## src/rtl/lut_cfg_pkg.sv

```systemverilog
// Shared definitions for the run-time LUT configuration controller:
// the controller state encoding and the fixed LUT geometry.
package lut_cfg_pkg;

  localparam int LUT_BITS = 32;  // truth-table bits per 5-input LUT
  localparam int LUT_IN_W = 5;   // address width of one LUT

  typedef enum logic [1:0] {
    IDLE   = 2'd0,
    LOAD   = 2'd1,
    COMMIT = 2'd2
  } state_t;

endpackage

```

## src/rtl/lut5_cfg_ctrl_if.sv

```systemverilog
// Configuration port of the LUT bank: load control, beat handshake and
// status pulses. The controller is the slave; whoever streams tables is the master.
interface lut5_cfg_ctrl_if #(
  parameter int CFG_W = 8
);

  logic             start;
  logic             abort;
  logic             cfg_valid;
  logic [CFG_W-1:0] cfg_data;
  logic             cfg_ready;
  logic             busy;
  logic             done;
  logic             err;

  modport master (
    output start, abort, cfg_valid, cfg_data,
    input  cfg_ready, busy, done, err
  );

  modport slave (
    input  start, abort, cfg_valid, cfg_data,
    output cfg_ready, busy, done, err
  );

endinterface

```

## src/rtl/lut5_rt.sv

```systemverilog
// One run-time configurable 5-input LUT: a 32-bit active truth table that is
// replaced wholesale when we is high, plus a registered lookup of that table.
module lut5_rt
  import lut_cfg_pkg::*;
#(
  parameter logic [LUT_BITS-1:0] INIT_VAL = '0
) (
  input  logic                clk,
  input  logic                rst_n,
  input  logic                we,
  input  logic [LUT_BITS-1:0] tbl_in,
  input  logic [LUT_IN_W-1:0] addr,
  output logic                o
);

  logic [LUT_BITS-1:0] tbl_q, tbl_d;
  logic                o_q, o_d;

  // Next table and lookup; the lookup reads the current table, so a table
  // written on this edge only reaches o one edge later.
  always_comb begin
    tbl_d = we ? tbl_in : tbl_q;
    o_d   = tbl_q[addr];
  end

  // Table and output registers.
  // NOTE: storage arrays are reset here too, because the active table must
  // return to a known truth table whenever rst_n drops, even mid-load.
  always_ff @(posedge clk or negedge rst_n) begin
    if (!rst_n) begin
      tbl_q <= INIT_VAL;
      o_q   <= 1'b0;
    end else begin
      tbl_q <= tbl_d;
      o_q   <= o_d;
    end
  end

  assign o = o_q;

endmodule

```

## src/rtl/lut5_cfg_ctrl.sv

```systemverilog
// Run-time configuration controller for a bank of NUM_LUT 5-input LUTs.
// Tables stream in word-serially into a shadow store; after the last beat the
// whole bank commits in a single cycle, so lookups never see a half-loaded bank.
module lut5_cfg_ctrl
  import lut_cfg_pkg::*;
#(
  parameter int          NUM_LUT  = 4,
  parameter int          CFG_W    = 8,
  parameter logic [31:0] INIT_VAL = 32'h0000_0000
) (
  input  logic                         clk,
  input  logic                         rst_n,
  lut5_cfg_ctrl_if.slave               cfg,
  input  logic [LUT_IN_W*NUM_LUT-1:0]  lut_in,
  output logic [NUM_LUT-1:0]           lut_out
);

  localparam int BEATS  = NUM_LUT * LUT_BITS / CFG_W;
  localparam int CNT_W  = (BEATS > 1) ? $clog2(BEATS) : 1;
  localparam int SHAD_W = NUM_LUT * LUT_BITS;

  state_t              state_q, state_d;
  logic [CNT_W-1:0]    beat_cnt_q, beat_cnt_d;
  logic [SHAD_W-1:0]   shadow_q, shadow_d;
  logic                cfg_ready_q, cfg_ready_d;
  logic                busy_q, busy_d;
  logic                done_q, done_d;
  logic                err_q, err_d;
  logic                xfer;
  logic                commit;

  assign xfer   = cfg.cfg_valid & cfg_ready_q;
  assign commit = (state_q == COMMIT);

  // Next-state, beat counting and shadow writes. Abort outranks a beat in the
  // same cycle; start is only looked at in IDLE, so start-while-busy is ignored.
  // NOTE: every signal assigned here gets a default first, so no path can
  // leave one unassigned and infer a latch.
  always_comb begin
    state_d    = state_q;
    beat_cnt_d = beat_cnt_q;
    shadow_d   = shadow_q;
    done_d     = 1'b0;
    err_d      = 1'b0;
    unique case (state_q)
      IDLE: begin
        if (cfg.start) begin
          state_d    = LOAD;
          beat_cnt_d = '0;
        end
      end
      LOAD: begin
        if (cfg.abort) begin
          state_d = IDLE;
          err_d   = 1'b1;
        end else if (xfer) begin
          shadow_d[int'(beat_cnt_q)*CFG_W +: CFG_W] = cfg.cfg_data;
          if (beat_cnt_q == CNT_W'(BEATS - 1)) begin
            state_d = COMMIT;
          end else begin
            beat_cnt_d = beat_cnt_q + 1'b1;
          end
        end
      end
      COMMIT: begin
        state_d = IDLE;
        done_d  = 1'b1;
      end
      default: state_d = IDLE;
    endcase
    // Handshake/status flags are registered copies of the upcoming state.
    cfg_ready_d = (state_d == LOAD);
    busy_d      = (state_d != IDLE);
  end

  // Controller registers.
  // NOTE: sequential state uses non-blocking assignments so every flop
  // samples pre-edge values regardless of block ordering.
  always_ff @(posedge clk or negedge rst_n) begin
    if (!rst_n) begin
      state_q     <= IDLE;
      beat_cnt_q  <= '0;
      shadow_q    <= {NUM_LUT{INIT_VAL}};
      cfg_ready_q <= 1'b0;
      busy_q      <= 1'b0;
      done_q      <= 1'b0;
      err_q       <= 1'b0;
    end else begin
      state_q     <= state_d;
      beat_cnt_q  <= beat_cnt_d;
      shadow_q    <= shadow_d;
      cfg_ready_q <= cfg_ready_d;
      busy_q      <= busy_d;
      done_q      <= done_d;
      err_q       <= err_d;
    end
  end

  assign cfg.cfg_ready = cfg_ready_q;
  assign cfg.busy      = busy_q;
  assign cfg.done      = done_q;
  assign cfg.err       = err_q;

  // LUT bank: every table loads from its shadow slice in the COMMIT cycle.
  for (genvar k = 0; k < NUM_LUT; k++) begin : g_lut
    lut5_rt #(
      .INIT_VAL (INIT_VAL)
    ) u_lut (
      .clk    (clk),
      .rst_n  (rst_n),
      .we     (commit),
      .tbl_in (shadow_q[k*LUT_BITS +: LUT_BITS]),
      .addr   (lut_in[k*LUT_IN_W +: LUT_IN_W]),
      .o      (lut_out[k])
    );
  end

endmodule
```

## src/flat_wrapper.sv

```systemverilog
// flat-port wrapper written by rule: the top's interface ports become plain ports
module lut5_cfg_ctrl_flat import lut_cfg_pkg::*;
#(
  parameter int          NUM_LUT  = 4,
  parameter int          CFG_W    = 8,
  parameter logic [31:0] INIT_VAL = 32'h0000_0000
)
  (clk, rst_n, lut_in, lut_out, cfg_start, cfg_abort, cfg_cfg_valid, cfg_cfg_data, cfg_cfg_ready, cfg_busy, cfg_done, cfg_err);
  lut5_cfg_ctrl_if #(.CFG_W(CFG_W)) cfg_i ();
  input  logic clk;
  input  logic rst_n;
  input  logic [LUT_IN_W*NUM_LUT-1:0] lut_in;
  output logic [NUM_LUT-1:0] lut_out;
  input wire logic [$bits(cfg_i.start)-1:0] cfg_start;
  input wire logic [$bits(cfg_i.abort)-1:0] cfg_abort;
  input wire logic [$bits(cfg_i.cfg_valid)-1:0] cfg_cfg_valid;
  input wire logic [$bits(cfg_i.cfg_data)-1:0] cfg_cfg_data;
  output wire logic [$bits(cfg_i.cfg_ready)-1:0] cfg_cfg_ready;
  output wire logic [$bits(cfg_i.busy)-1:0] cfg_busy;
  output wire logic [$bits(cfg_i.done)-1:0] cfg_done;
  output wire logic [$bits(cfg_i.err)-1:0] cfg_err;
  assign cfg_i.start = cfg_start;
  assign cfg_i.abort = cfg_abort;
  assign cfg_i.cfg_valid = cfg_cfg_valid;
  assign cfg_i.cfg_data = cfg_cfg_data;
  assign cfg_cfg_ready = cfg_i.cfg_ready;
  assign cfg_busy = cfg_i.busy;
  assign cfg_done = cfg_i.done;
  assign cfg_err = cfg_i.err;
  lut5_cfg_ctrl #(.NUM_LUT(NUM_LUT), .CFG_W(CFG_W), .INIT_VAL(INIT_VAL)) u_core (.clk(clk), .rst_n(rst_n), .cfg(cfg_i), .lut_in(lut_in), .lut_out(lut_out));
endmodule
```

## config.mk

```make
export PLATFORM = asap7
export DESIGN_NAME = lut5_cfg_ctrl_flat
export DESIGN_NICKNAME = d
export VERILOG_FILES = /design/src/rtl/lut_cfg_pkg.sv /design/src/rtl/lut5_cfg_ctrl_if.sv /design/src/rtl/lut5_rt.sv /design/src/rtl/lut5_cfg_ctrl.sv /design/src/flat_wrapper.sv
export SDC_FILE = /design/constraint.sdc
export NUM_CORES = 1
export LEC_CHECK = 0
export ABC_AREA = 1
export BUFFER_PORTS_ARGS = -buffer_cell BUFx2_ASAP7_75t_R
export CORE_MARGIN = 1
export CORE_UTILIZATION = 63
export CORNER = TC
export DETAILED_ROUTE_END_ITERATION = 10
export HOLD_SLACK_MARGIN = 2.0
export PLACE_DENSITY = 0.83
export SYNTH_ARGS = -nofsm -noshare
export SYNTH_HDL_FRONTEND = slang
export SYNTH_SLANG_ARGS = --single-unit
```

## constraint.sdc

```tcl
# times in ps, capacitances in fF
create_clock -name clk -period 900 [get_ports clk]
set_clock_uncertainty 15 [all_clocks]
set_input_delay 90 -clock clk [delete_from_list [all_inputs] [get_ports clk]]
set_output_delay 90 -clock clk [all_outputs]
set_load 0.5 [all_outputs]
```

## asap7_excerpts/config.mk

```make
# Excerpt of asap7/config.mk
# The design's config.mk overrides what is set with ?=.
export DONT_USE_CELLS          = *x1p*_ASAP7* *xp*_ASAP7*
export DONT_USE_CELLS          += SDF* ICG*
export IO_PLACER_H             ?= M4
export IO_PLACER_V             ?= M5
export MIN_ROUTING_LAYER       ?= M2
export MIN_CLK_ROUTING_LAYER   ?= M4
export MAX_ROUTING_LAYER       ?= M7
```

## asap7_excerpts/tech.lef

```lef
# Excerpt of asap7/lef/asap7_tech_1x_201209.lef
LAYER M1
  TYPE ROUTING ;
  DIRECTION VERTICAL ;
  PITCH 0.036 ;
  WIDTH 0.018 ;
END M1
LAYER M2
  TYPE ROUTING ;
  DIRECTION HORIZONTAL ;
  WIDTH 0.018 ;
  PITCH 0.045 0.036 ;
END M2
LAYER M3
  TYPE ROUTING ;
  DIRECTION VERTICAL ;
  PITCH 0.036 ;
  WIDTH 0.018 ;
END M3
LAYER M4
  TYPE ROUTING ;
  DIRECTION HORIZONTAL ;
  PITCH 0.048 ;
  WIDTH 0.024 ;
END M4
LAYER M5
  TYPE ROUTING ;
  DIRECTION VERTICAL ;
  PITCH 0.048 ;
  WIDTH 0.024 ;
END M5
LAYER M6
  TYPE ROUTING ;
  DIRECTION HORIZONTAL ;
  PITCH 0.064 ;
  WIDTH 0.032 ;
END M6
LAYER M7
  TYPE ROUTING ;
  DIRECTION VERTICAL ;
  PITCH 0.064 ;
  WIDTH 0.032 ;
  TYPE ROUTING ;
  DIRECTION VERTICAL ;
END M7
# Excerpt of asap7/lef/asap7sc7p5t_28_R_1x_220121a.lef
SITE asap7sc7p5t
  CLASS CORE ;
  SIZE 0.054 BY 0.270 ;
END asap7sc7p5t
```

## asap7_excerpts/setRC.tcl

```tcl
# Excerpt of asap7/setRC.tcl
# kohm/um and fF/um, for estimates until the routed wires are extracted.
set_layer_rc -layer M2 -resistance 4.62311E-02 -capacitance 1.84542E-01
set_layer_rc -layer M3 -resistance 3.63251E-02 -capacitance 1.53955E-01
set_layer_rc -layer M4 -resistance 2.03083E-02 -capacitance 1.89434E-01
set_layer_rc -layer M5 -resistance 1.93005E-02 -capacitance 1.71593E-01
set_layer_rc -layer M6 -resistance 1.18619E-02 -capacitance 1.76146E-01
set_layer_rc -layer M7 -resistance 1.25311E-02 -capacitance 1.47030E-01
set_wire_rc -signal -resistance 3.23151E-02 -capacitance 1.73323E-01
set_wire_rc -clock -resistance 5.13971E-02 -capacitance 1.44549E-01
```

## asap7_excerpts/cells.lib

```liberty
/* Parts of the Liberty data used for synthesis and timing (excerpt, values as in the source). It
   holds, for a selection of cell families, the type with the most instances after synthesis of the
   first run. Some cells of the worst setup path after layout of the first run are included. Delay
   tables are given for some arcs of that path. Of an arc's conditions, only those that set its
   delay on the path are kept. All files have the units and conditions of the first. Other cells,
   attributes and tables are omitted. */
/* asap7/lib/NLDM/asap7sc7p5t_AO_RVT_TT_nldm_211120.lib.gz */
library (asap7sc7p5t_AO_RVT_TT_nldm_211120) {
  delay_model : table_lookup;
  capacitive_load_unit (1,ff);
  leakage_power_unit : "1pW";
  time_unit : "1ps";
  voltage_unit : "1V";
  input_threshold_pct_fall : 50;
  input_threshold_pct_rise : 50;
  nom_temperature : 25;
  nom_voltage : 0.7;
  output_threshold_pct_fall : 50;
  output_threshold_pct_rise : 50;
  slew_lower_threshold_pct_fall : 10;
  slew_lower_threshold_pct_rise : 10;
  slew_upper_threshold_pct_fall : 90;
  slew_upper_threshold_pct_rise : 90;
  operating_conditions (PVT_0P7V_25C) {
    process : 1;
    temperature : 25;
    voltage : 0.7;
  }
  lu_table_template (delay_template_7x7_x1) {
    variable_1 : input_net_transition;
    variable_2 : total_output_net_capacitance;
  }
  cell (AO21x1_ASAP7_75t_R) {
    area : 0.08748;
    leakage_power () {
      value : 121.333;
    }
    pin (Y) {
      direction : output;
      function : "(A1 * A2) + (B)";
      timing () {
        related_pin : "B";
        timing_sense : positive_unate;
        timing_type : combinational;
        when : "(!A1 * A2)";
        cell_fall (delay_template_7x7_x1) {
          index_1 ("5, 10, 20, 40, 80, 160, 320");
          index_2 ("0.72, 1.44, 2.88, 5.76, 11.52, 23.04, 46.08");
          values ( \
            "20.81, 23.8612, 29.1279, 38.7999, 57.5879, 94.9455, 169.559", \
            "22.0584, 25.1099, 30.3734, 40.0511, 58.8442, 96.2096, 170.819", \
            "24.6174, 27.6486, 32.9208, 42.6057, 61.4042, 98.7667, 173.379", \
            "28.9417, 32.0751, 37.433, 47.1668, 65.987, 103.329, 177.942", \
            "35.149, 38.4277, 43.9538, 53.8348, 72.8262, 110.203, 184.794", \
            "44.1108, 47.6239, 53.3742, 63.4855, 82.4563, 120.003, 194.66", \
            "57.3373, 61.3034, 67.5283, 77.9373, 96.9572, 134.506, 209.271" \
          );
        }
      }
    }
    pin (A1) {
      direction : input;
      capacitance : 0.556025;
    }
    pin (A2) {
      direction : input;
      capacitance : 0.57002;
    }
    pin (B) {
      direction : input;
      capacitance : 0.570737;
    }
  }
}
/* asap7/lib/NLDM/asap7sc7p5t_INVBUF_RVT_TT_nldm_220122.lib.gz */
library (asap7sc7p5t_INVBUF_RVT_TT_nldm_211120) {
  lu_table_template (delay_template_7x7_x1) {
    variable_1 : input_net_transition;
    variable_2 : total_output_net_capacitance;
  }
  cell (BUFx3_ASAP7_75t_R) {
    area : 0.08748;
    pin (Y) {
      direction : output;
      function : "A";
      timing () {
        related_pin : "A";
        timing_sense : positive_unate;
        timing_type : combinational;
        cell_rise (delay_template_7x7_x1) {
          index_1 ("5, 10, 20, 40, 80, 160, 320");
          index_2 ("1.44, 2.88, 5.76, 11.52, 23.04, 46.08, 92.16");
          values ( \
            "15.3359, 17.743, 21.9643, 29.8402, 45.2127, 75.7325, 136.685", \
            "17.108, 19.5031, 23.7218, 31.6066, 46.9681, 77.5072, 138.462", \
            "20.3993, 22.7706, 26.961, 34.7612, 50.1283, 80.6707, 141.619", \
            "25.6271, 28.069, 32.3295, 40.228, 55.5787, 85.9752, 146.954", \
            "32.6833, 35.2581, 39.5581, 47.4627, 62.842, 93.3083, 154.336", \
            "41.9449, 44.8229, 49.3642, 57.2867, 72.6131, 103.187, 164.469", \
            "53.6869, 56.99, 62.0785, 70.2437, 85.4655, 115.86, 176.886" \
          );
        }
      }
    }
    pin (A) {
      direction : input;
      capacitance : 0.62959;
    }
  }
  cell (INVx1_ASAP7_75t_R) {
    area : 0.04374;
    leakage_power () {
      value : 51.1588;
    }
    pin (Y) {
      direction : output;
      function : "!A";
    }
    pin (A) {
      direction : input;
      capacitance : 0.619928;
    }
  }
  cell (INVx5_ASAP7_75t_R) {
    area : 0.10206;
    pin (Y) {
      direction : output;
      function : "!A";
      timing () {
        related_pin : "A";
        timing_sense : negative_unate;
        timing_type : combinational;
        cell_rise (delay_template_7x7_x1) {
          index_1 ("5, 10, 20, 40, 80, 160, 320");
          index_2 ("2.88, 5.76, 11.52, 23.04, 46.08, 92.16, 184.32");
          values ( \
            "6.07699, 8.45419, 13.1242, 22.3235, 40.7127, 77.4912, 151.029", \
            "7.86283, 10.3003, 14.9342, 24.1647, 42.5164, 79.2894, 152.796", \
            "10.396, 13.6322, 18.6898, 27.8159, 46.337, 83.1016, 156.507", \
            "13.8627, 18.4145, 25.2708, 35.5422, 53.9914, 90.9095, 164.131", \
            "18.6264, 24.9926, 34.5325, 48.3537, 69.0768, 105.724, 178.865", \
            "25.1195, 33.8131, 47.0481, 66.3447, 94.802, 136.269, 209.942", \
            "34.117, 45.9041, 64.0148, 91.1463, 129.657, 187.087, 271.032" \
          );
        }
      }
    }
    pin (A) {
      direction : input;
      capacitance : 2.90749;
    }
  }
}
/* asap7/lib/NLDM/asap7sc7p5t_SEQ_RVT_TT_nldm_220123.lib */
library (asap7sc7p5t_SEQ_RVT_TT_nldm_220123) {
  cell (DFFASRHQNx1_ASAP7_75t_R) {
    area : 0.37908;
    leakage_power () {
      value : 288.555;
    }
    pin (QN) {
      direction : output;
      function : "IQN";
    }
    pin (CLK) {
      direction : input;
      capacitance : 0.462899;
    }
    pin (D) {
      direction : input;
      capacitance : 0.561679;
    }
    pin (RESETN) {
      direction : input;
      capacitance : 0.73979;
    }
    pin (SETN) {
      direction : input;
      capacitance : 1.07945;
    }
    ff (IQN,IQNN) {
      clear : "!SETN";
      clocked_on : "CLK";
      next_state : "!D";
      preset : "!RESETN";
    }
  }
}
/* asap7/lib/NLDM/asap7sc7p5t_SIMPLE_RVT_TT_nldm_211120.lib.gz */
library (asap7sc7p5t_SIMPLE_RVT_TT_nldm_211120) {
  cell (NOR2x1_ASAP7_75t_R) {
    area : 0.08748;
    leakage_power () {
      value : 82.0628;
    }
    pin (Y) {
      direction : output;
      function : "(!A * !B)";
    }
    pin (A) {
      direction : input;
      capacitance : 1.00136;
    }
    pin (B) {
      direction : input;
      capacitance : 1.01718;
    }
  }
}
```

### After elaboration in Yosys (flattened, before gate mapping)

Cells that the tools add are included.

| operators by class | value |
|---|---|
| reduce and logical (&&, ||, !) cells | 5 |
| div/mod/pow operators | 0 |
| add/sub/neg operators | 2 |
| equality and inequality tests | 8 |
| shift-type cells | 2 |
| order comparisons | 4 |
| muxes and demuxes | 22 |
| multipliers | 0 |
| bitwise gates (word level) | 2 |

Operators by type and width:

| kind | count |
|---|---|
| 128-bit bitwise mux | 1 |
| 8-bit by 33-bit variable shift with 128-bit output, first input constant | 1 |
| 8-bit by 33-bit indexed part select with 128-bit output | 1 |
| 7-bit negation with 33-bit output | 1 |
| 5-bit by 6-bit less-than comparator with 1-bit output, second input constant | 4 |
| 1-bit binary-select mux with 5-bit select | 4 |
| 4-bit 2-to-1 mux | 4 |
| 2-bit 2-to-1 mux | 4 |
| 4-bit one-hot mux with 2 select lines | 1 |
| 1-bit 2-to-1 mux | 7 |
| 2-bit inequality test, second input constant | 3 |
| 5-bit AND reduction | 1 |
| 4-bit by 1-bit adder with 4-bit output, second input constant | 1 |
| 2-bit by 1-bit equality test with 1-bit output, second input constant | 2 |
| 4-bit equality test, second input constant | 1 |
| 2-bit one-hot mux with 2 select lines | 1 |
| 2-bit nonzero test | 2 |
| 3-bit AND reduction | 1 |
| 2-bit equality test, second input constant | 1 |
| 2-bit zero test | 1 |
| 2-bit by 1-bit inequality test with 1-bit output, second input constant | 1 |
| 1-bit bitwise AND | 1 |
| 1-bit NOT | 1 |

| storage, ports and cells | value |
|---|---|
| latch bits | 0 |
| bits in writable memories | 0 |
| output and inout bits | 8 |
| bits of input ports | 33 |
| memories kept | 0 |
| flip-flop bits (word level) | 270 |
| ROM bits | 0 |
| word-level logic and storage cells | 60 |

### Longest topological paths before layout

Gate-level depths: netlist of the first run.

| logic depth | value |
|---|---|
| depth in word-level cells | 6 |
| depth in mapped cells | 10 |
| mapped depth without buffers | 9 |

### Hierarchy

From an unflattened synthesis of the first run, not the netlist that was laid out.

| second synthesis, totals | value |
|---|---|
| cell total of the unflattened synthesis | 1578 |
| area total of the unflattened synthesis | 220.843 um^2 |

Modules (own cells, without submodules):

| module | instances | area an instance (um^2) | cells each | sequential area each (um^2) |
|---|---|---|---|---|
| lut5_cfg_ctrl | 1 | 111.668 | 790 | 51.934 |
| lut5_rt | 4 | 27.294 | 197 | 12.510 |

### Least setup slack after synthesis of the first run

No wires, ideal clock.

| timing | value |
|---|---|
| kind | flip-flop to flip-flop |
| start | reg u_core.beat_cnt_q[1] |
| end | reg u_core.shadow_q[54] |
| clock period less this slack | 322.8 ps |
| required time | 856.4 ps |
| buffers on the path | 2 |
| slack | 577.2 ps |
| arrival | 279.2 ps |
| cell stages (with the launch flop) | 9 |
| library setup time | 28.6 ps |
| path through | DFFASRHQNx1 > NAND2x2 > NOR2x2 > XOR2x2 > NOR2x2 > BUFx12f > BUFx12f > AO21x1 > OAI21x1 |

| on the way | value |
|---|---|
| cells in the longest elaborated chain, start to end | 3 |
| elaborated cells between the ends (all ways) | 4 |
| classes of those cells | add/sub: 1; shift: 2; mux: 1 |

Ends and longest elaborated chain:

| item | line | source |
|---|---|---|
| start: declaration | lut5_cfg_ctrl.sv:23 | `logic [CNT_W-1:0] beat_cnt_q, beat_cnt_d;` |
| start signal: assignment | lut5_cfg_ctrl.sv:90 | `beat_cnt_q <= beat_cnt_d;` |
| 7-bit negation with 33-bit output * | lut5_cfg_ctrl.sv:57 | `shadow_d[int'(beat_cnt_q)*CFG_W +: CFG_W] = cfg.cfg_data;` |
| 8-bit by 33-bit indexed part select with 128-bit output / 8-bit by 33-bit variable shift with 128-bit output (equally long branches) | lut5_cfg_ctrl.sv:57 |  |
| 128-bit bitwise mux * | lut5_cfg_ctrl.sv:57 |  |
| end signal: assignment | lut5_cfg_ctrl.sv:83 | `shadow_q <= {NUM_LUT{INIT_VAL}};` |
| end signal: assignment | lut5_cfg_ctrl.sv:91 | `shadow_q <= shadow_d;` |
| end: declaration | lut5_cfg_ctrl.sv:24 | `logic [SHAD_W-1:0] shadow_q, shadow_d;` |

Every way passes the cells marked *; elsewhere a longest branch is shown, timed or not.
A chain may end at the register's enable or synchronous reset.

### Final worst setup path of the first run

| timing | value |
|---|---|
| start | reg u_core.state_q[0] |
| end | reg u_core.g_lut[2].u_lut.tbl_q[21] |

| on the way | value |
|---|---|
| cells in the longest elaborated chain, start to end | 1 |

Ends and longest elaborated chain:

| item | line | source |
|---|---|---|
| start: declaration | lut5_cfg_ctrl.sv:22 | `state_t state_q, state_d;` |
| start signal: assignment | lut5_cfg_ctrl.sv:89 | `state_q <= state_d;` |
| 2-bit equality test | lut5_cfg_ctrl.sv:33 | `assign commit = (state_q == COMMIT);` |
| end signal: assignment | lut5_rt.sv:34 | `tbl_q <= tbl_d;` |
| end: declaration | lut5_rt.sv:16 | `logic [LUT_BITS-1:0] tbl_q, tbl_d;` |

Every way passes these cells.

### The excerpt's cells in the synthesized netlist of the first run

Instances and area:

| cell | count | total area (um^2) |
|---|---|---|
| DFFASRHQNx1 | 269 | 101.973 |
| NOR2x1 | 212 | 18.546 |
| AO21x1 | 209 | 18.283 |
| INVx1 | 191 | 8.354 |
| BUFx3 | 5 | 0.437 |
| other types (21) | 539 | 54.879 |
| total | 1425 | 202.472 |

### Cell delays on the worst setup path of the routed design of the first run

Loads are pin plus wire capacitance. Wire resistance can move a delay away from a plain table lookup.

| launch | value |
|---|---|
| kind | flip-flop to flip-flop |
| launch clock arrival | 101.4 ps |

Arcs:

| cell | timing arc | transitions | input wire delay (ps) | input slew (ps) | fanout | output load (fF) | arc delay (ps) | output arrival (ps) |
|---|---|---|---|---|---|---|---|---|
| DFFASRHQNx1 | CLK -> QN | rise -> fall | 0.0 | 16.1 | 7 | 6.83 | 88.1 | 189.6 |
| INVx2 | A -> Y | fall -> rise | 0.5 | 65.4 | 3 | 2.50 | 22.8 | 212.9 |
| NOR2x1 | B -> Y | rise -> fall | 0.2 | 26.8 | 24 | 25.15 | 87.3 | 300.3 |
| INVx5 | A -> Y | fall -> rise | 7.3 | 195.7 | 96 | 90.14 | 126.4 | 433.9 |
| BUFx3 | A -> Y | rise -> rise | 3.3 | 231.5 | 75 | 69.23 | 134.1 | 571.3 |
| NOR2x1 | B -> Y | rise -> fall | 11.6 | 226.7 | 1 | 0.85 | 32.5 | 615.4 |
| AO21x1 | B -> Y | fall -> fall | 0.1 | 38.5 | 1 | 0.63 | 28.2 | 643.7 |

| at the end point | value |
|---|---|
| arrival | 643.7 ps |
| required time | 976.0 ps |
| slack | 332.3 ps |

==> summary.md, run 1 <==
| Metric | Value |
|---|---|
| Pre-CTS WS | 336.8 ps |
| Synth top area cells | DFFASRHQNx1 50%, NOR2x1 9.2%, AO21x1 9.0% |
| Root Driver | BUFx4 |
| Vias in the first global route | 11.30k |
| Max_cap viols | 0 |
| DRC viols | 0 |
| Die Ht | between 15 and 20 um |
| Antenna diodes | 0 |
| Reg clk slew, reported paths | 16 ps |
| Number of fill cells | about 1.6k |
| RSZ-0062 raised after global routing | false |
| Via count | 12.66k |
| Ys flop type | DFFASRHQNx1 |
| CP Data Required Time | 976 ps |
| Gpl congestion | 0.5714 |
| Effective utilization at floorplan | 63.57% |
| Worst Setup End Kind | flop |
| CTS buffer count | 31 |
| Unique cell type count in the Yosys netlist | 26 |
| DR pass1 iterations | 6 |
| Die area | between 300 and 400 sq um |
| Post-DP HPWL | 2403 um |
| Final hold vios | 0 |
| Post-CTS sizing | 0 |
| H-Tree Level Count | 1 |
| Worst endpoint data arrival time | 644 ps |
| Skew-Pair Late Insertion Delay | slightly above 100 ps |
| # port buffers | 40 |
| Total track usage | approximately 11% |
| Register area share after synthesis | 50.36% |
| Grt ovf | 0 |
| Die width | 19.93 um |
| Worst-margin pin slew | just under 300 ps |
| Final Cycle Share | 63.08% |
| Final setup viols | 0 |
| Peak Freq | approximately 1.8 GHz |
| Syn Area/Cell | roughly 0.14 sq um |
| Critical path peak fanout | 96 |
| Max-slew violations | 0 |
| Flip-flop and latch count after synthesis | roughly 270 |
| Maximum clock path buffer count | 3 |
| Clk sinks | between 200 and 300 |
| Vias per Instance | slightly below 7 |
| CTS tree | built |
| Critical Path Start Type | flop |
| Min cycle time layout | 567.7 ps |
| Share of post-route cells with drive strength above 1 | 10.97% |
| Row cnt | 66 |
| Final hold slack | around 5.6 ps |
| Top-count cell post-synth | DFFASRHQNx1 |
| Iter 0 DRT Violations | a little under 400 |
| Largest net degree at the start of global routing | between 100 and 150 |
| First-pass GRT wire length | about 5700 um |
| Pwr Density | 3206 nW/um^2 |
| Yosys top cell by area | DFFASRHQNx1 |
| Worst vdd ir | 0.001445 V |
| Yosys top cell area share | about half |
| Final net count | 1725 |
| Hold crit path type | in -> reg |
| Post-DRT Antenna Nets | 0 |
| Post-Syn Instances | between 1k and 1.5k |
| Drt total wl | between 3000 and 4000 um |
| Wirelength per Cell | 1.914 um |
| Status | complete, no violations |
| Ports | 41 |
| Async S/R FF share, synth | 100.0% |
| Most frequent cells after synthesis | 269 x DFFASRHQNx1, 212 x NOR2x1, 209 x AO21x1, 191 x INVx1, 156 x NAND2x1 |
| Leakage | 164.0 nW |
| Area grow syn2layout | 9.642% |
| Core ar. | 318.5 sq um |
| Setup WS post-layout | 332.3 ps |
| Max-slew headroom | approximately 7.0% |
| Post-Synthesis Cell Area | between 200 and 250 sq um |
| Setup TNS | 0 ps |
| YS warnings | 1 |
| Worst Setup Path Type | reg -> reg |
[report_power, final]
part / leakage [nW] / internal (mW) / switching [mW]
Sequential: 44.2 / 0.283 / 0.0185
Combinational: 109 / 0.0352 / 0.0850
Clock: 10.8 / 0.169 / 0.121
[state kept, by name, summed over array words and instances (netlist names)]
register / count
u_core.shadow_q: 128
u_core.cfg.done: 1
u_core.cfg.err: 1
u_core.state_q: 2
u_core.cfg.busy: 1
u_core.g_lut.u_lut.tbl_q: 128
u_core.g_lut.u_lut.o: 4
u_core.beat_cnt_q: 4
[kinds of logic after synthesis]
family	Yosys count	share of synthesized area (%)
AND/OR/NAND/NOR	452	20.23
other	1	0.02160
buffers and inverters	288	8.612
XOR/XNOR	1	0.07921
flip-flops	269	50.36
AO/OA/AOI/OAI	414	20.69
[layout make-up]
type / instances / area [sq um] / share of cell area [%]
Sequential cell: 269 / 102.0 / 45.93
Multi-Input combinational cell: 867 / 83.02 / 37.40
Tie cell: 269 / 11.77 / 5.300
Inverter: 200 / 9.040 / 4.072
Clock buffer: 55 / 8.194 / 3.691
Timing Repair Buffer: 54 / 4.155 / 1.872
Tap cell: 132 / 3.849 / 1.734
[critical path, cell delays in order (launching register included)]
cell	delay, ps
DFFASRHQNx1	88
INVx2	23
NOR2x1	87
INVx5	126
BUFx3	134
NOR2x1	33
AO21x1	28
[metal layers]
layer / routed length (um) / GRT usage (%)
M7: 0 / 0
M6: 0 / 0
M5: 65 / 1.583
M4: 453 / 2.386
M3: 1759 / 22.16
M2: 1255 / 28.25
[path summary, 6_finish.rpt]
path	start	endpoint	slack, ps	cells past startpoint
max in group asynchronous	rst_n	u_core.shadow_q[86]	630	4
worst min register to register	u_core.shadow_q[33]	u_core.g_lut[1].u_lut.tbl_q[1]	40	1
worst min-delay path	lut_in[13]	u_core.g_lut[2].u_lut.o	6	4
worst max register to register	u_core.state_q[0]	u_core.g_lut[2].u_lut.tbl_q[21]	332	6
min in group asynchronous	rst_n	u_core.g_lut[2].u_lut.tbl_q[29]	9	3
worst max-delay path	u_core.state_q[0]	u_core.g_lut[2].u_lut.tbl_q[21]	332	6
[timing repair]
item                      4_1_cts  5_1_grt
hold buffers                    9        1
setup buffers                   0        0
hold endpoints to repair       97       14
[stage by stage]
stage | total power, mW | util, % | instances | instance area [sq um]
finish | 0.7117 | 69.70 | 1846 | 222.0
global route | 0.7309 | 69.70 | 1846 | 222.0
CTS | 0.7112 | 69.67 | 1845 | 221.9
detailed placement | 0.4261 | 66.90 | 1781 | 213.1
global placement | 0.4242 | 66.90 | 1781 | 213.1
floorplan | 0.4069 | - | 1693 | 214.2
[cells in the final DEF, fill, tap and decap left out, types with 36 or more instances in the layout]
master / n
DFFASRHQNx1: 269
TIEHIx1: 269
NOR2x1: 212
AO21x1: 209
INVx1: 191
NAND2x1: 156
OAI21x1: 105
AOI21x1: 79
BUFx2: 62
BUFx8: 36
Power figures use the tool's default switching activity.
==> run 2: changes to the inputs <==
Settings changed: ABC_AREA 1 to 0, CORE_UTILIZATION 63 to 56, PLACE_DENSITY 0.83 to 0.78.
Clock period 900 ps to 460 ps, I/O delays scaled along.
==> run 2 against run 1 <==
Net effect: sequential power is 150% higher; clock-buffer cell count is 1 lower; die area is 3.8% higher; final cell count is 8.9% lower; synthesized area is 7.4% lower; sequential share of layout area is 2.2 points higher; worst hold slack better by 1.3 ps; non-clock buffer count is 40 higher; power is 130% higher; flip-flop and latch count stayed put; fmax is 51% higher; largest cell class unchanged.
==> summary.md, run 2 <==
| Metric | Value |
|---|---|
| Max_cap viols | 0 (unchanged) |
| Ports | 41 (unchanged) |
| CP Data Required Time | 516 ps (-460 ps) |
| Total track usage | 10.18% (-0.86 points) |
| Worst-margin pin slew | 191.2 ps (-106.4 ps) |
| Worst vdd ir | 0.002628 V (+82%) |
| Area grow syn2layout | 12.92% |
| Most frequent cells after synthesis | 269 x DFFASRHQNx1, 173 x NAND2x1, 100 x INVx1, 98 x OA21x2, 91 x NOR2x1 |
| Top-count cell post-synth | DFFASRHQNx1 |
| Vias per Instance | 7.156 (+4.3%) |
| DR pass1 iterations | 6 (unchanged) |
| Area post-placement | 200.4 sq um (-5.9%) |
| Iter 0 DRT Violations | 355 (-8.7%) |
| # hold bufs at CTS | 36 (+27) |
| Largest net degree at the start of global routing | 110 (+4.8%) |
| Final Power | 1.633 mW (+130%) |
| Critical path peak fanout | 16 (-83%) |
| Yosys top cell by area | DFFASRHQNx1 |
| Maximum clock path buffer count | 3 (unchanged) |
| First-pass GRT wire length | 5481 um (-4.3%) |
| Final setup viols | 0 (unchanged) |
| CP Buf/Inv Count | 0 (-3) |
| Antenna diodes | 0 (unchanged) |
| Effective utilization at floorplan | 56.79% (-6.8 points) |
| Final Cycle Share | 81.82% (+19 points) |
| Synth top area cells | DFFASRHQNx1 54%, NAND2x1 8.1%, OA21x2 5.3% |
| Pwr Density | 7710 nW/um^2 (+140%) |
| Row cnt | 67 (+1.5%) |
| Clk sinks | 269 (unchanged) |
| RSZ-0062 raised after global routing | false |
| CP top delay family | simple AND/OR/NAND/NOR gates |
| Crit-path slowest cell | OR5x1 |
| Hold crit path type | in -> reg |
| Crit path cell chain | OR4x1 -> OR5x1 -> NAND2x1 -> OA21x2 |
| Post-CTS Setup Repair Bufs | 0 (unchanged) |
| Async S/R FF share, synth | 100.0% (unchanged) |
| Drt total wl | 3417 um (-3.3%) |
| CTS tree | built |
| Max-slew violations | 0 (unchanged) |
| Gpl congestion | 0.5630 (-1.5%) |
| Worst Setup End Kind | flop |
| Min cycle time layout | 376.4 ps (-191.3 ps) |
| FF/Latch Area | 102.0 sq um (unchanged) |
| Via count | 12.03k (-5.0%) |
| Post-DP HPWL | 2186 um (-9.0%) |
| Skew-Pair Late Insertion Delay | 93 ps (-8 ps) |
| Vias in the first global route | 10.61k (-6.1%) |
| Largest regs | u_core.g_lut.u_lut.tbl_q: 128 flops, u_core.shadow_q: 128 flops |
| Die width | 20.30 um (+1.9%) |
| Critical Path Start Type | flop |
| DRC viols | 0 (unchanged) |
| Syn Area/Cell | 0.1539 sq um (+8.3%) |
| Final net count | 1560 (-9.6%) |
| Core ar. | 330.2 sq um (+3.7%) |
| Area of the multi-input gates | 73.31 sq um (-12%) |
| Post-DRT Antenna Nets | 0 (unchanged) |
| Grt ovf | 0 (unchanged) |
| WL M3 | 1711 um (-2.7%) |
| Worst endpoint data arrival time | 433 ps (-211 ps) |
| Status | complete, no violations |
| YS warnings | 1 (unchanged) |
| CTS buffer count | 34 (+9.7%) |
| Most frequent cells in the layout | 269 x DFFASRHQNx1, 269 x TIEHIx1, 173 x NAND2x1 |
| Number of fill cells | 1653 (+2.0%) |
| Max-slew headroom | 40.25% (+33 points) |
| Post-Synthesis Cell Area | 187.5 sq um (-7.4%) |
| Post-Syn Instances | 1218 (-15%) |
| # port buffers | 40 (unchanged) |
| Die Ht | 20.30 um (+1.9%) |
| M4 wire len | 385 um (-15%) |
| H-Tree Level Count | 2 (+1) |
| Root Driver | BUFx4 |
| CP peak stage delay | 107 ps (-27 ps) |
| Worst Setup Path Type | reg -> reg |
| Setup TNS | 0 ps (unchanged) |
| Final hold vios | 0 (unchanged) |
| Post-route M2 wirelength | 1240 um (-1.2%) |
| Wirelength per Cell | 2.033 um (+6.2%) |
| Peak Freq | 2.657 GHz (+51%) |
| Die area | 412.0 sq um (+3.8%) |
| Register area share after synthesis | 54.39% (+4.0 points) |
| Leakage | 140.6 nW (-14%) |
| Share of post-route cells with drive strength above 1 | 22.17% (+11 points) |
| Reg clk slew, reported paths | 16 ps (about the same) |
| Ys flop type | DFFASRHQNx1 |
| Flip-flop and latch count after synthesis | 269 (unchanged) |
| Final hold slack | 6.856 ps (+1.304 ps) |
| Yosys top cell area share | 54.39% (+4.0 points) |
| Design area | 211.7 sq um (-4.6%) |
| Unique cell type count in the Yosys netlist | 29 (+12%) |
run 2: changes by cell type in the layout (fill, tap and decap cells not counted), sizes merged, moves of 64 or more:
cell and delta:
AO21 -122, INV -96, NOR2 -127, OAI21 -91
OA211 +64, OA21 +81
run 2: through the flow:
stage | setup slack, ps | utilization [%] | instances
after floorplan | 140.2 | - | 1486
after global placement | 96.08 | 60.70 | 1586
after detailed placement | 93.07 | 60.70 | 1586
after CTS | 86.19 | 64.06 | 1678
after global routing | 74.45 | 64.13 | 1681
final | 83.63 | 64.13 | 1681
run 2: per-layer routing:
metal  share of wire [%]  vias to the layer above  track usage (%)
M6                     0                        0                0
M1                     -                     4420                -
M2                    36                     6774            25.23
M3                    50                      758            20.80
M7                     0                        -                0
M4                    11                       77            2.108
M5                   2.3                        0            1.882
run 2: report_power, final:
| part | switching, mW | leakage (nW) | internal, mW |
|---|---|---|---|
| clock network | 0.239 | 11.1 | 0.336 |
| registers | 0.0720 | 47.6 | 0.675 |
| logic | 0.165 | 81.9 | 0.146 |
run 2: cells by family after synthesis:
family	Yosys count	synth area share (%)
AO/OA/AOI/OAI	334	18.73
buffers and inverters	191	6.493
flip-flops	269	54.39
other	1	0.02333
AND/OR/NAND/NOR	423	20.37
run 2: path summary, 6_finish.rpt:
path	from	to	slack [ps]	cells past startpoint
worst max-delay path	u_core.state_q[0]	u_core.shadow_q[29]	84	4
worst min-delay path	cfg_cfg_data[2]	u_core.shadow_q[66]	7	4
worst max register to register	u_core.state_q[0]	u_core.shadow_q[29]	84	4
worst min register to register	u_core.shadow_q[43]	u_core.shadow_q[43]	41	1
max in group asynchronous	rst_n	u_core.shadow_q[55]	350	5
min in group asynchronous	rst_n	u_core.shadow_q[113]	9	5
run 2: worst reg2reg max path, stage by stage, from the launching register on:
cell and delay, ps:
DFFASRHQNx1 91, OR4x1 78, OR5x1 108, NAND2x1 37
OA21x2 26
run 2: layout make-up:
class	count	area share, %
clock inverter	2	0.07575
timing repair buffer	94	3.657
tap	134	1.845
multi-input combinational	757	34.62
clock buffer	54	3.884
sequential	269	48.16
inverter	102	2.197
tie	269	5.557
